### src/rtl/dmem_arbiter_if.sv
// Bundle between the core array/shared dmem and the data-memory arbiter.
// slave = arbiter side, master = cores plus memory side.
interface dmem_arbiter_if #(
    parameter int NUM_CORES  = 2,
    parameter int DATA_WIDTH = 32
);
    localparam int MW = DATA_WIDTH / 8;

    logic [NUM_CORES-1:0]            req_re;
    logic [NUM_CORES-1:0]            req_we;
    logic [NUM_CORES*DATA_WIDTH-1:0] req_addr;
    logic [NUM_CORES*DATA_WIDTH-1:0] req_wdata;
    logic [NUM_CORES*MW-1:0]         req_mask;
    logic [NUM_CORES-1:0]            req_lock;
    logic [NUM_CORES-1:0]            req_gnt;
    logic [NUM_CORES-1:0]            rsp_valid;
    logic [DATA_WIDTH-1:0]           rsp_rdata;
    logic                            mem_re;
    logic                            mem_we;
    logic [DATA_WIDTH-1:0]           mem_addr;
    logic [DATA_WIDTH-1:0]           mem_wdata;
    logic [MW-1:0]                   mem_mask;
    logic [DATA_WIDTH-1:0]           mem_rdata;
    logic                            mem_rresp;

    modport slave (
        input  req_re, req_we, req_addr, req_wdata, req_mask, req_lock,
        input  mem_rdata, mem_rresp,
        output req_gnt, rsp_valid, rsp_rdata,
        output mem_re, mem_we, mem_addr, mem_wdata, mem_mask
    );

    modport master (
        output req_re, req_we, req_addr, req_wdata, req_mask, req_lock,
        output mem_rdata, mem_rresp,
        input  req_gnt, rsp_valid, rsp_rdata,
        input  mem_re, mem_we, mem_addr, mem_wdata, mem_mask
    );
endinterface

### src/rtl/dmem_arbiter.sv
// Round-robin arbiter of NUM_CORES data-memory ports onto one shared dmem with AMO lock.
// Define DMEM_ARB_FIXED_PRIO_EN for fixed priority (lowest index wins) instead of round-robin.
module dmem_arbiter #(
    parameter int NUM_CORES  = 2,
    parameter int DATA_WIDTH = 32
) (
    input  logic          clk,
    input  logic          arst_n,
    dmem_arbiter_if.slave bus,
    output logic [1:0]    dbg_state,
    output logic          dbg_lock
);
    localparam int MW = DATA_WIDTH / 8;
    localparam int PW = (NUM_CORES > 1) ? $clog2(NUM_CORES) : 1;

    typedef enum logic [1:0] {
        IDLE    = 2'd0,
        RD_WAIT = 2'd1,
        LOCKED  = 2'd2
    } state_t;

    state_t                state, state_next;
    logic [PW-1:0]         rr_ptr, rr_next;
    logic [PW-1:0]         owner, owner_next;
    logic                  lock_active;
    logic [PW-1:0]         scan_base, win, srv;
    logic                  found, serve;
    logic [NUM_CORES-1:0]  active;

    logic [NUM_CORES-1:0]  gnt, rsp;
    logic [DATA_WIDTH-1:0] rdata, m_addr, m_wdata;
    logic [MW-1:0]         m_mask;
    logic                  m_re, m_we;

    logic [DATA_WIDTH-1:0] addr_a  [NUM_CORES];
    logic [DATA_WIDTH-1:0] wdata_a [NUM_CORES];
    logic [MW-1:0]         mask_a  [NUM_CORES];

    for (genvar i = 0; i < NUM_CORES; i++) begin : g_unpack
        assign addr_a[i]  = bus.req_addr[i*DATA_WIDTH +: DATA_WIDTH];
        assign wdata_a[i] = bus.req_wdata[i*DATA_WIDTH +: DATA_WIDTH];
        assign mask_a[i]  = bus.req_mask[i*MW +: MW];
    end

    // A simultaneous read and write from one core counts as a write only.
    assign active = bus.req_re | bus.req_we;

    function automatic logic [PW-1:0] inc_mod(input logic [PW-1:0] v);
        if (int'(v) >= NUM_CORES - 1) return '0;
        return v + PW'(1);
    endfunction

`ifdef DMEM_ARB_FIXED_PRIO_EN
    assign scan_base = '0;
`else
    assign scan_base = rr_ptr;
`endif

    always_comb begin : scan
        int            idx;
        logic [PW-1:0] idx_p;
        idx   = 0;
        idx_p = '0;
        found = 1'b0;
        win   = '0;
        for (int k = 0; k < NUM_CORES; k++) begin
            idx = int'(scan_base) + k;
            if (idx >= NUM_CORES) idx = idx - NUM_CORES;
            idx_p = PW'(idx);
            if (!found && active[idx_p]) begin
                found = 1'b1;
                win   = idx_p;
            end
        end
    end

    always_comb begin : ctrl
        state_next = state;
        rr_next    = rr_ptr;
        owner_next = owner;
        gnt        = '0;
        rsp        = '0;
        rdata      = '0;
        m_re       = 1'b0;
        m_we       = 1'b0;
        m_addr     = '0;
        m_wdata    = '0;
        m_mask     = '0;
        serve      = 1'b0;
        srv        = win;

        // Outputs stay quiet while reset is held, even with requests pending.
        if (arst_n) begin
            case (state)
                IDLE: serve = found;
                LOCKED: begin
                    if (active[owner]) begin
                        serve = 1'b1;
                        srv   = owner;
                    end else if (!bus.req_lock[owner]) begin
                        state_next = IDLE;
                    end
                end
                RD_WAIT: begin
                    m_re   = 1'b1;
                    m_addr = addr_a[owner];
                    m_mask = mask_a[owner];
                    if (bus.mem_rresp) begin
                        rsp[owner] = 1'b1;
                        rdata      = bus.mem_rdata;
                        rr_next    = inc_mod(owner);
                        state_next = bus.req_lock[owner] ? LOCKED : IDLE;
                    end
                end
                default: state_next = IDLE;
            endcase
        end

        if (serve) begin
            gnt[srv] = 1'b1;
            m_addr   = addr_a[srv];
            m_mask   = mask_a[srv];
            if (bus.req_we[srv]) begin
                m_we       = 1'b1;
                m_wdata    = wdata_a[srv];
                rr_next    = inc_mod(srv);
                state_next = bus.req_lock[srv] ? LOCKED : IDLE;
                if (bus.req_lock[srv]) owner_next = srv;
            end else begin
                m_re       = 1'b1;
                owner_next = srv;
                // Zero-latency memory: finish the read in the issue cycle.
                if (bus.mem_rresp) begin
                    rsp[srv]   = 1'b1;
                    rdata      = bus.mem_rdata;
                    rr_next    = inc_mod(srv);
                    state_next = bus.req_lock[srv] ? LOCKED : IDLE;
                end else begin
                    state_next = RD_WAIT;
                end
            end
        end
    end

    always_ff @(posedge clk or negedge arst_n) begin
        if (!arst_n) begin
            state       <= IDLE;
            rr_ptr      <= '0;
            owner       <= '0;
            lock_active <= 1'b0;
        end else begin
            state       <= state_next;
            rr_ptr      <= rr_next;
            owner       <= owner_next;
            lock_active <= (state_next == LOCKED);
        end
    end

    assign bus.req_gnt   = gnt;
    assign bus.rsp_valid = rsp;
    assign bus.rsp_rdata = rdata;
    assign bus.mem_re    = m_re;
    assign bus.mem_we    = m_we;
    assign bus.mem_addr  = m_addr;
    assign bus.mem_wdata = m_wdata;
    assign bus.mem_mask  = m_mask;

    assign dbg_state = state;
    assign dbg_lock  = lock_active;
endmodule

### src/flat_wrapper.sv
// flat-port wrapper written by rule: the top's interface ports become plain ports
module dmem_arbiter_flat 
#(
    parameter int NUM_CORES  = 2,
    parameter int DATA_WIDTH = 32
)
  (clk, arst_n, dbg_state, dbg_lock, bus_req_re, bus_req_we, bus_req_addr, bus_req_wdata, bus_req_mask, bus_req_lock, bus_mem_rdata, bus_mem_rresp, bus_req_gnt, bus_rsp_valid, bus_rsp_rdata, bus_mem_re, bus_mem_we, bus_mem_addr, bus_mem_wdata, bus_mem_mask);
  dmem_arbiter_if #(.NUM_CORES(NUM_CORES), .DATA_WIDTH(DATA_WIDTH)) bus_i ();
  input  logic clk;
  input  logic arst_n;
  output logic [1:0] dbg_state;
  output logic dbg_lock;
  input wire logic [$bits(bus_i.req_re)-1:0] bus_req_re;
  input wire logic [$bits(bus_i.req_we)-1:0] bus_req_we;
  input wire logic [$bits(bus_i.req_addr)-1:0] bus_req_addr;
  input wire logic [$bits(bus_i.req_wdata)-1:0] bus_req_wdata;
  input wire logic [$bits(bus_i.req_mask)-1:0] bus_req_mask;
  input wire logic [$bits(bus_i.req_lock)-1:0] bus_req_lock;
  input wire logic [$bits(bus_i.mem_rdata)-1:0] bus_mem_rdata;
  input wire logic [$bits(bus_i.mem_rresp)-1:0] bus_mem_rresp;
  output wire logic [$bits(bus_i.req_gnt)-1:0] bus_req_gnt;
  output wire logic [$bits(bus_i.rsp_valid)-1:0] bus_rsp_valid;
  output wire logic [$bits(bus_i.rsp_rdata)-1:0] bus_rsp_rdata;
  output wire logic [$bits(bus_i.mem_re)-1:0] bus_mem_re;
  output wire logic [$bits(bus_i.mem_we)-1:0] bus_mem_we;
  output wire logic [$bits(bus_i.mem_addr)-1:0] bus_mem_addr;
  output wire logic [$bits(bus_i.mem_wdata)-1:0] bus_mem_wdata;
  output wire logic [$bits(bus_i.mem_mask)-1:0] bus_mem_mask;
  assign bus_i.req_re = bus_req_re;
  assign bus_i.req_we = bus_req_we;
  assign bus_i.req_addr = bus_req_addr;
  assign bus_i.req_wdata = bus_req_wdata;
  assign bus_i.req_mask = bus_req_mask;
  assign bus_i.req_lock = bus_req_lock;
  assign bus_i.mem_rdata = bus_mem_rdata;
  assign bus_i.mem_rresp = bus_mem_rresp;
  assign bus_req_gnt = bus_i.req_gnt;
  assign bus_rsp_valid = bus_i.rsp_valid;
  assign bus_rsp_rdata = bus_i.rsp_rdata;
  assign bus_mem_re = bus_i.mem_re;
  assign bus_mem_we = bus_i.mem_we;
  assign bus_mem_addr = bus_i.mem_addr;
  assign bus_mem_wdata = bus_i.mem_wdata;
  assign bus_mem_mask = bus_i.mem_mask;
  dmem_arbiter #(.NUM_CORES(NUM_CORES), .DATA_WIDTH(DATA_WIDTH)) u_core (.clk(clk), .arst_n(arst_n), .bus(bus_i), .dbg_state(dbg_state), .dbg_lock(dbg_lock));
endmodule
### config.mk
export PLATFORM = ihp-sg13g2
export DESIGN_NAME = dmem_arbiter_flat
export DESIGN_NICKNAME = d
export VERILOG_FILES = /design/src/rtl/dmem_arbiter_if.sv /design/src/rtl/dmem_arbiter.sv /design/src/flat_wrapper.sv
export SDC_FILE = /design/constraint.sdc
export NUM_CORES = 1
export LEC_CHECK = 0
export ABC_AREA = 1
export BUFFER_PORTS_ARGS = -buffer_cell sg13g2_buf_2
export CAP_MARGIN = 10
export CORE_MARGIN = 20
export CORE_UTILIZATION = 37
export DETAILED_ROUTE_END_ITERATION = 6
export GPL_ROUTABILITY_DRIVEN = 0
export PLACE_DENSITY = 0.95
export SETUP_SLACK_MARGIN = 0.1
export SLEW_MARGIN = 20
export SYNTH_ARGS = -nofsm -noshare
export SYNTH_HDL_FRONTEND = slang
export SYNTH_SLANG_ARGS = --single-unit
### constraint.sdc
create_clock -name clk -period 3.7 [get_ports clk]
set_input_delay 0.74 -clock clk [delete_from_list [all_inputs] [get_ports clk]]
set_output_delay 0.74 -clock clk [all_outputs]
set_load 0.01 [all_outputs]
# Yosys cells after proc, flatten, opt, wreduce, memory -nomap -nowiden
# Cells that the tools add are included.
# totals
regBits	5
input_bits	177
output_inout_bits	109
# classes
addsub	5
magnitude_cmp	12
n_eq_ne	4
muxes	103
bitwise_logic	4
reduce_logical	6
# ops
op	n
$mux 32	20
$mux 1	54
$mux 4	9
$mux 2	16
$lt 1x2->1 const B	4
$ge 2x2->1 const B	3
$pmux 2 s3	1
$eq 2x2->1 const B	2
$ge 1x1->1 const B	4
$not 1->2	2
$or 2x2->2	2
$logic_and 1x1->1	3
$add 1x1->1 const B	2
$add 1x1->2 const B	1
$demux 1 s1	2
$eq 2x1->1 const B	1
$ge 1x2->1 const B	1
$logic_not 2->1	1
$ne 2x2->1 const B	1
$pmux 1 s2	1
$reduce_and 2->1	1
$sub 1x1->1 const B	2
$logic_not 1->1	1

# Depth between registers and ports, before layout
# Gate-level depths: netlist of run 1.
# logic_depth
depth_word	20
depth_mapped	12
depth_no_buf	11

# Worst setup path after synthesis of run 1
# OpenSTA, ideal clock, no wires.
# synth_timing
kind	input to output
startpoint	input bus_req_re[0]
endpoint	output bus_mem_addr[10]
t_arrival_ns	1.574
setup_slack_ns	1.386
path_stages	10
cell_sequence	nor2_2 nor2_1 nand2_1 nand3_1 buf_4 nor2_2 a21oi_2 buf_8 buf_8 o21ai_1
# synth_via
elab_chain_len	15
elab_cells_between_ends	24
# synth_rtl
element	line_no	source
from (decl)	flat_wrapper.sv:13	input wire logic [$bits(bus_i.req_re)-1:0] bus_req_re;
$or 2x2->2 (*)	dmem_arbiter.sv:46	assign active = bus.req_re | bus.req_we;
$mux 1 (implied by the code) (2 in series)	dmem_arbiter.sv:70	if (!found && active[idx_p]) begin
$mux 1	dmem_arbiter.sv:70	
$logic_not 1->1	dmem_arbiter.sv:70	
$logic_and 1x1->1	dmem_arbiter.sv:70	
$mux 1	dmem_arbiter.sv:70	
$mux 1	dmem_arbiter.sv:97	if (active[owner]) begin
$mux 1	dmem_arbiter.sv:94	case (state)
$mux 1	dmem_arbiter.sv:93	if (arst_n) begin
$not 1->2 (implied by the code)	dmem_arbiter.sv:121	m_addr = addr_a[srv];
$mux 32 (implied by the code) (3 in series)	dmem_arbiter.sv:121	
$mux 32 (*)	dmem_arbiter.sv:119	if (serve) begin
to (decl)	flat_wrapper.sv:26	output wire logic [$bits(bus_i.mem_addr)-1:0] bus_mem_addr;
# Every way passes the cells marked *; elsewhere a longest branch is shown, timed or not. The select of a mux whose other input is x is not followed.

# Worst setup path in the final report of run 1
# layout_timing
startpoint	input bus_req_we[1]
endpoint	output bus_mem_addr[9]
# layout_via
elab_chain_len	15
elab_cells_between_ends	24
# layout_rtl
element	line_no	source
from (decl)	flat_wrapper.sv:14	input wire logic [$bits(bus_i.req_we)-1:0] bus_req_we;
$or 2x2->2 (*)	dmem_arbiter.sv:46	
$mux 1 (implied by the code) (2 in series)	dmem_arbiter.sv:70	
$mux 1	dmem_arbiter.sv:70	
$logic_not 1->1	dmem_arbiter.sv:70	
$logic_and 1x1->1	dmem_arbiter.sv:70	
$mux 1	dmem_arbiter.sv:70	
$mux 1	dmem_arbiter.sv:97	
$mux 1	dmem_arbiter.sv:94	
$mux 1	dmem_arbiter.sv:93	
$not 1->2 (implied by the code)	dmem_arbiter.sv:121	
$mux 32 (implied by the code) (3 in series)	dmem_arbiter.sv:121	
$mux 32 (*)	dmem_arbiter.sv:119	
# Marked as above.

==> impl_metrics.tcl, run 1 <==
set metrics [dict create \
    ctsLongestPathBuffers 2 \
    synth_area_mm2 0.00322 \
    fin_crit_ps 2960 \
    clk_latency_ps 160 \
    hold_viol 0 \
    hpwl_um 15200 \
    p_leak_nw 193 \
    cts.sinks 5 \
    fin_cells 643 \
    worstPathRequired_ps 2960 \
    max_stage_delay_ps 190 \
    tightest_slew_ps 287 \
    dieHeight_um 133 \
    r2r_cells 10 \
    syn2layout_area_growth_pct 77.9 \
    firstDrtPassIters 4 \
    hold-path-endpoint "u_core.rr_ptr$_DFF_PN0_" \
    routedWlPerCell_um 25.7 \
    ant_nets 0 \
    cts-buffers-inserted 3 \
    slew_viol_final 0 \
    regToRegSetupSlack_ps 1980 \
    yosys_warnings 1 \
    status "completed" \
    clock_skew_ps 3.73 \
    final_common_cell "buf_2" \
    ctsHoldBuffers 0 \
    diodes 0 \
    cp_top_family "buffers and inverters" \
    path_cells "buf_2 > nor2_1 > nand2_1 > nand2_1 > nand2_1 > nand2_1 > nor2_2 > a21oi_2 > buf_2 > buf_1 > buf_1 > o21ai_1 > buf_2" \
    nWellTaps 0 \
    yosysSeqAreaShare_pct 7.61 \
    cp-start-kind "primary input" \
    htreeDepth 1 \
    core_area_mm2 0.00810 \
    ioPinCount 286 \
    clkTransAtPathRegs_ps 30 \
    grt_usage_pct 11.9 \
    relSlewSlack_pct 88.6 \
    antenna_found_initial 0 \
    setup_viol 0 \
    cp_num_buf_inv 5 \
    placedCellCount 639 \
    cts_tree "done" \
    initialDrtViolationCount 181 \
    r2r-start "u_core.dbg_state[1]$_DFF_PN0_" \
    endpoint_kind "primary output" \
    cp.arrival_ps 2220 \
    initial_utilization_pct 39.8 \
    min_period_over_period_pct 80.1 \
    rsz0062_at_grt "false" \
    slowest_stage "buf_1" \
    drc 0 \
    r2r-end "u_core.rr_ptr$_DFF_PN0_" \
    drive_above_1_share_pct 51.6 \
    synth_flop_cell "dfrbpq_1" \
    hp-class "register to register" \
    tns_ps 0 \
    syn_avg_cell_area_um2 9.36 \
    grt_pass1_vias 3068 \
    grt_max_degree 9 \
    synthCells 344 \
    crit_top_cell "nand2_1" \
    cp_max_fo 8 \
    hold_depth 2 \
    ys_types 23 \
    pwr_density_cell_mw_per_mm2 161 \
    vias_per_cell 4.95 \
    irDropWorstVdd_mv 2.80 \
    cts_resized 0 \
    die-width_um 133 \
    row_count 23 \
    ys_ff_latch 5 \
    critPathKind "primary input to primary output" \
    fmax_mhz 337 \
    nets 821 \
    synth_fp_nets 521 \
    maxCapViolations 0 \
    port_buffers 285 \
    hold_path_startpoint "u_core.rr_ptr$_DFF_PN0_" \
    drt-total-wl_um 16500 \
    dieArea_mm2 0.0178 \
    vias 3182 \
    fanout_violations 0 \
    cts_setup_buffers 0 \
    cts_root_buffer "buf_4" \
    grt_pass1_wl_um 23000 \
    overflow 0 \
    mostFrequentLayoutCells "buf_2 (286), nand2_1 (123), inv_1 (47)" \
]
worst reg2reg max path, stage delays in order (launching register included):
cell	delay, ps
dfrbpq_1	250
nand3_1	110
nand2_1	70
nand3_1	220
buf_1	190
inv_1	130
buf_1	190
buf_1	160
nor2_1	70
nor3_1	110
a22oi_1	90
registers in the layout, indices dropped and copies added (netlist names):
register          flops
u_core.dbg_state      2
u_core.owner          1
u_core.dbg_lock       1
u_core.rr_ptr         1
layout make-up:
| class | count | area, um^2 |
|---|---|---|
| clock buffer | 3 | 43.5 |
| inverter | 48 | 265 |
| timing repair buffer | 317 | 2820 |
| sequential | 5 | 245 |
| fill | 437 | 2370 |
| clock inverter | 1 | 5.44 |
| multi-input combinational | 269 | 2350 |
worst max path at each step:
stage / startpoint / to / slack, ps / depth (start not counted)
6_report: bus_req_we[1] / bus_mem_addr[9] / 740 / 13
5_1_grt: bus_req_we[1] / bus_mem_addr[1] / 590 / 13
4_1_cts: bus_req_we[0] / bus_mem_wdata[15] / 760 / 12
3_5_place_dp: bus_req_we[0] / bus_mem_wdata[15] / 760 / 12
3_3_place_gp: bus_req_we[1] / bus_mem_addr[9] / 790 / 13
2_1_floorplan: bus_req_re[0] / bus_mem_addr[10] / 1390 / 10
cell families after synthesis:
| kind of cell | Yosys count | share of synthesized area (%) |
|---|---|---|
| compound gates | 81 | 23.3 |
| buf+inv | 70 | 19.4 |
| flops | 5 | 7.61 |
| simple gates | 188 | 49.7 |
power breakdown:
group | internal (mW) | switching (mW)
clock | 0.0303 | 0.0155
combinational | 0.310 | 0.443
sequential | 0.105 | 0.0173
total | 0.446 | 0.475
cell usage after synthesis (all sizes together), types with 3 or more instances:
cell	instances	area, um^2
nor3	3	27.2
buf	22	359
nor2	11	94.3
inv	48	265
nand2b	3	27.2
dfrbpq	5	245
a21oi	37	347
nand3	9	81.6
nor2b	32	399
nand2	128	947
o21ai	42	381
layer usage:
metal | wire, um | GRT usage (%) | vias to the layer above
Metal4 | 368 | 0 | 0
Metal1 | - | - | 1664
Metal5 | 0 | 0 | -
Metal2 | 8770 | 30.6 | 1425
Metal3 | 7410 | 18.7 | 93
per-stage QoR:
step,setup slack (ps),power (mW),util [%],area [um^2],hold WS (ps)
6_report,736,0.921,70.8,5730,366
5_1_grt,591,0.994,70.8,5730,394
4_1_cts,755,0.918,70.8,5730,367
3_5_place_dp,761,0.869,70.2,5680,357
3_3_place_gp,794,0.846,70.2,5680,342
2_1_floorplan,1390,0.585,-,3220,295
No activity file was read; power rests on OpenSTA's default activity.
==> run 2: changes to the inputs <==
--- a/config.mk
+++ b/config.mk
@@ -9,10 +9,10 @@
 export BUFFER_PORTS_ARGS = -buffer_cell sg13g2_buf_2
 export CAP_MARGIN = 10
 export CORE_MARGIN = 20
-export CORE_UTILIZATION = 37
+export CORE_UTILIZATION = 35
 export DETAILED_ROUTE_END_ITERATION = 6
 export GPL_ROUTABILITY_DRIVEN = 0
-export PLACE_DENSITY = 0.95
+export PLACE_DENSITY = 0.9
 export SETUP_SLACK_MARGIN = 0.1
 export SLEW_MARGIN = 20
 export SYNTH_ARGS = -nofsm -noshare
==> constraint.sdc (replaced) <==
create_clock -name clk -period 2.9 [get_ports clk]
set_input_delay 0.58 -clock clk [delete_from_list [all_inputs] [get_ports clk]]
set_output_delay 0.58 -clock clk [all_outputs]
set_load 0.01 [all_outputs]
==> impl_metrics.tcl, run 2 (synthesis results as in run 1) <==
set metrics [dict create \
    max_stage_delay_ps 370 \
    htreeDepth 1 \
    die-width_um 136 \
    cp.depth 9 \
    mostFrequentLayoutCells "buf_2 (287), nand2_1 (123), inv_1 (47)" \
    nWellTaps 0 \
    slew_viol_final 0 \
    switching_share_pct 51.0 \
    fanout_violations 0 \
    p_clk_share_pct 5.0 \
    setup_viol 0 \
    irDropWorstVdd_mv 7.47 \
    r2r_cells 8 \
    final_common_cell "buf_2" \
    cts_setup_buffers 0 \
    hp-class "register to register" \
    syn2layout_area_growth_pct 78.6 \
    grt_pass1_wl_um 22100 \
    initialDrtViolationCount 154 \
    ctsLongestPathBuffers 2 \
    sequentialPowerShare_pct 13.2 \
    fin_ws_ps 271 \
    hpwl_um 14900 \
    status "completed" \
    cts_root_buffer "buf_4" \
    routedWlPerCell_um 25.2 \
    ctsHoldBuffers 0 \
    cp_num_buf_inv 5 \
    row_count 24 \
    cp.arrival_ps 2050 \
    clkTransAtPathRegs_ps 30 \
    initial_utilization_pct 37.2 \
    dieHeight_um 136 \
    largest_reg_flops 2 \
    min_period_over_period_pct 90.7 \
    drt-metal2-wl_um 8400 \
    drc 0 \
    cp_max_fo 8 \
    relSlewSlack_pct 85.4 \
    cts-buffers-inserted 3 \
    critPathKind "primary input to primary output" \
    metal3WireLength_um 7460 \
    rsz0062_at_grt "false" \
    p_leak_nw 225 \
    p_switching_uw 597 \
    ant_nets 0 \
    wl_metal4_um 413 \
    core_area_mm2 0.00867 \
    fin_crit_ps 2630 \
    cellInternalPower_uw 574 \
    drt-total-wl_um 16300 \
    nets 824 \
    endpoint_kind "primary output" \
    cp-start-kind "primary input" \
    port_buffers 285 \
    fmax_mhz 380 \
    hold_viol 0 \
    grt_pass1_vias 3027 \
    grt_usage_pct 11.1 \
    clk_latency_ps 160 \
    maxCapViolations 0 \
    tns_ps 0 \
    crit_top_cell "buf_2" \
    diodes 0 \
    cts_tree "done" \
    firstDrtPassIters 4 \
    vias_per_cell 4.92 \
    drive_above_1_share_pct 51.5 \
    dieArea_mm2 0.0185 \
    tightest_slew_ps 367 \
    clock_skew_ps 1.46 \
    ioPinCount 286 \
    pwr_density_cell_mw_per_mm2 204 \
    path_cells "buf_2 > buf_1 > nand3_1 > o21ai_1 > buf_2 > buf_1 > nand2_1 > o21ai_1 > buf_2" \
    dp_slack_ps 306 \
    hold_depth 2 \
    cp_top_family "buffers and inverters" \
    overflow 0 \
    cts_resized 0 \
    combPwrFrac_pct 81.8 \
    worstPathRequired_ps 2320 \
    slowest_stage "o21ai_1" \
    grt_max_degree 9 \
    cts.sinks 5 \
    vias 3179 \
    antenna_found_initial 0 \
]
run 2: cell count changes in the layout (fill, tap and decap cells not counted), sizes merged:
cell / delta
buf: +3
run 2: layout make-up:
| class | instances | area (um^2) |
|---|---|---|
| fill | 496 | 2910 |
| timing repair buffer | 320 | 2840 |
| multi-input combinational | 269 | 2350 |
| inverter | 48 | 265 |
| sequential | 5 | 245 |
| clock buffer | 3 | 43.5 |
| clock inverter | 1 | 5.44 |
run 2: worst min-delay path, cell delays in order (launching register included):
cell,delay (ps)
dfrbpq_1,190
nand3_1,50
a22oi_1,60
run 2: final timing paths:
path | start | endpoint | slack (ps)
max | arst_n | bus_mem_addr[13] | 270
min in group asynchronous | arst_n | u_core.rr_ptr$_DFF_PN0_ | 830
max in group asynchronous | arst_n | u_core.dbg_lock$_DFF_PN0_ | 2040
max reg2reg | u_core.dbg_state[1]$_DFF_PN0_ | u_core.rr_ptr$_DFF_PN0_ | 1570
min | u_core.rr_ptr$_DFF_PN0_ | u_core.rr_ptr$_DFF_PN0_ | 340
min reg2reg | u_core.rr_ptr$_DFF_PN0_ | u_core.rr_ptr$_DFF_PN0_ | 340
run 2: routing by layer:
metal,vias to the layer above,GRT usage [%],share of wire [%]
Metal3,96,17.6,46
Metal2,1405,28.0,52
Metal5,-,0,0.043
Metal1,1676,-,-
Metal4,2,0,2.5
run 2: power groups by stage:
stage / Combinational, mW / Clock, mW / Sequential [mW]
5_1_grt: 1.05 / 0.0624 / 0.157
3_5_place_dp: 0.954 / 0 / 0.155
3_3_place_gp: 0.935 / 0 / 0.155
2_1_floorplan: 0.595 / 0 / 0.152
4_1_cts: 0.960 / 0.0591 / 0.154
6_report: 0.958 / 0.0582 / 0.154
run 2: through the flow:
stage                     power (mW)  util (%)  instance area [um^2]  hold WS [ps]  cells
after global placement          1.09      65.8                  5700           333    642
after detailed placement        1.11      65.8                  5700           327    642
after CTS                       1.17      66.4                  5750           335    646
after global routing            1.27      66.4                  5750           360    646
after floorplan                0.746         -                  3220           295    344
final                           1.17      66.4                  5750           335    646
==> run 3: changes to the inputs <==
--- a/config.mk
+++ b/config.mk
@@ -5,11 +5,10 @@
 export SDC_FILE = /design/constraint.sdc
 export NUM_CORES = 1
 export LEC_CHECK = 0
-export ABC_AREA = 1
-export BUFFER_PORTS_ARGS = -buffer_cell sg13g2_buf_2
+export BUFFER_PORTS_ARGS = -buffer_cell sg13g2_buf_1
 export CAP_MARGIN = 10
 export CORE_MARGIN = 20
-export CORE_UTILIZATION = 35
+export CORE_UTILIZATION = 37
 export DETAILED_ROUTE_END_ITERATION = 6
 export GPL_ROUTABILITY_DRIVEN = 0
 export PLACE_DENSITY = 0.9
==> impl_metrics.tcl, run 3 <==
set metrics [dict create \
    status "completed" \
    tns_ps 0 \
    grt_usage_pct 10.9 \
    slew_viol_final 0 \
    synth_commonest_cells "nand2_1 (99), o21ai_1 (77), a21oi_1 (70)" \
    nWellTaps 0 \
    ctsHoldBuffers 0 \
    relSlewSlack_pct 83.2 \
    hold_viol 0 \
    cp-start-kind "primary input" \
    yosys_warnings 1 \
    synth.area.mux_share_pct 0.995 \
    synthCells 378 \
    synth_fp_nets 555 \
    clk_latency_ps 160 \
    cts.sinks 5 \
    htreeDepth 1 \
    rsz0062_at_grt "false" \
    r2r-start "u_core.dbg_state[1]$_DFF_PN0_" \
    ys_types 30 \
    ioPinCount 286 \
    grt_pass1_vias 3353 \
    syn2layout_area_growth_pct 51.4 \
    grt_max_degree 9 \
    fin_crit_ps 2550 \
    cts_root_buffer "buf_4" \
    cts_setup_buffers 0 \
    synth_flop_cell "dfrbpq_1" \
    synth-simple-area-share_pct 30.6 \
    yosys.area.top_type_share_pct 19.7 \
    yosysSeqAreaShare_pct 6.71 \
    metal3WireLength_um 7630 \
    diodes 0 \
    fanout_violations 0 \
    largest_reg_flops 2 \
    hold_path_startpoint "u_core.rr_ptr$_DFF_PN0_" \
    yosysMostFrequentCell "nand2_1" \
    fmax_mhz 393 \
    synth_xor_area_share_pct 0 \
    cts_resized 0 \
    core_area_mm2 0.00934 \
    pwr_density_cell_mw_per_mm2 200 \
    endpoint_kind "primary output" \
    ctsLongestPathBuffers 2 \
    fillers 547 \
    ant_nets 0 \
    maxCapViolations 0 \
    antenna_found_initial 0 \
    r2r-end "u_core.dbg_lock$_DFF_PN0_" \
    initial_utilization_pct 39.0 \
    drt-metal2-wl_um 8340 \
    post-route-util_pct 59.1 \
    regToRegSetupSlack_ps 1350 \
    vias_per_cell 5.29 \
    final_common_cell "buf_1" \
    firstDrtPassIters 4 \
    nets 856 \
    mostFrequentLayoutCells "buf_1 (328), nand2_1 (99), o21ai_1 (77)" \
    cts-buffers-inserted 3 \
    die-width_um 139 \
    clkTransAtPathRegs_ps 30 \
    min_period_over_period_pct 87.8 \
    drive_above_1_share_pct 2.06 \
    setup_viol 0 \
    overflow 0 \
    multiInputGateArea_mm2 0.00259 \
    initialDrtViolationCount 379 \
    ys_ff_latch 5 \
    hp-class "register to register" \
    dp_slack_ps 353 \
    yosys-top-cells-area "nand2_1 (20%), o21ai_1 (19%), a21oi_1 (17%)" \
    fin_total_pwr_mw 1.10 \
    hold_ws_ps 379 \
    cts_tree "done" \
    regArea_um2 245 \
    worstPathRequired_ps 2320 \
    r2r_cells 6 \
    cp.arrival_ps 1970 \
    routedWlPerCell_um 24.5 \
    hold-path-endpoint "u_core.rr_ptr$_DFF_PN0_" \
    cp_max_fo 8 \
    drt-total-wl_um 16600 \
    hpwl_um 15100 \
    syn_avg_cell_area_um2 9.65 \
    fin_ws_ps 355 \
    row_count 25 \
    synth_comb_area_leader "compound AO/OA/AOI/OAI gates" \
    tightest_slew_ps 420 \
    synth_area_mm2 0.00365 \
    highest_layer "Metal4" \
    critPathKind "primary input to primary output" \
    vias 3590 \
    dieArea_mm2 0.0194 \
    grt_pass1_wl_um 24000 \
    p_leak_nw 266 \
    synth-compound-area-share_pct 39.5 \
    synth_top_cell_by_area "nand2_1" \
    clock_skew_ps 4.62 \
    irDropWorstVdd_mv 1.69 \
    port_buffers 285 \
    wl_metal4_um 615 \
    drc 0 \
    hold_depth 2 \
    dieHeight_um 139 \
]
-- run 3: layer usage --
metal	global-route usage [%]	up-vias
Metal2	27.4	1570
Metal1	-	1856
Metal4	0.0719	0
Metal5	0	-
Metal3	17.3	164
-- run 3: kinds of logic after synthesis --
family | count (synthesis)
buffers and inverters | 77
flip-flops | 5
multiplexers | 2
AO/OA/AOI/OAI | 155
AND/OR/NAND/NOR | 139
-- run 3: cell type report --
type | instances | area share [%]
multi-input cells | 296 | 47.0
clock inverters | 1 | 0.0985
repair buffers | 331 | 43.6
inverters | 42 | 4.14
flip-flops and latches | 5 | 4.43
clock buffers | 3 | 0.788
-- run 3: report_power, final --
part	internal, mW	total [mW]	switching, mW
logic	0.328	0.882	0.554
clock network	0.0388	0.0615	0.0225
registers	0.136	0.160	0.0244
total	0.502	1.10	0.601
-- run 3: worst max-delay path by stage --
stage | endpoint | slack, ps | from | cells after the start
detailed placement | bus_mem_mask[3] | 350 | arst_n | 8
global route | bus_mem_mask[3] | 190 | arst_n | 8
global placement | bus_mem_wdata[31] | 410 | arst_n | 8
finish | bus_mem_mask[3] | 350 | arst_n | 8
floorplan | bus_mem_addr[10] | 880 | bus_req_re[0] | 7
CTS | bus_mem_mask[3] | 340 | arst_n | 8
-- run 3: worst max-delay path: stages --
cell,delay [ps]
buf_1,80
nor2b_1,160
o21ai_1,180
nor4_2,410
buf_1,250
o21ai_1,120
o21ai_1,60
buf_1,120
-- run 3: metrics by stage --
stage	area (um^2)	std cells
5_1_grt	5520	678
2_1_floorplan	3650	378
6_report	5520	678
4_1_cts	5520	678
3_3_place_gp	5480	674
3_5_place_dp	5480	674
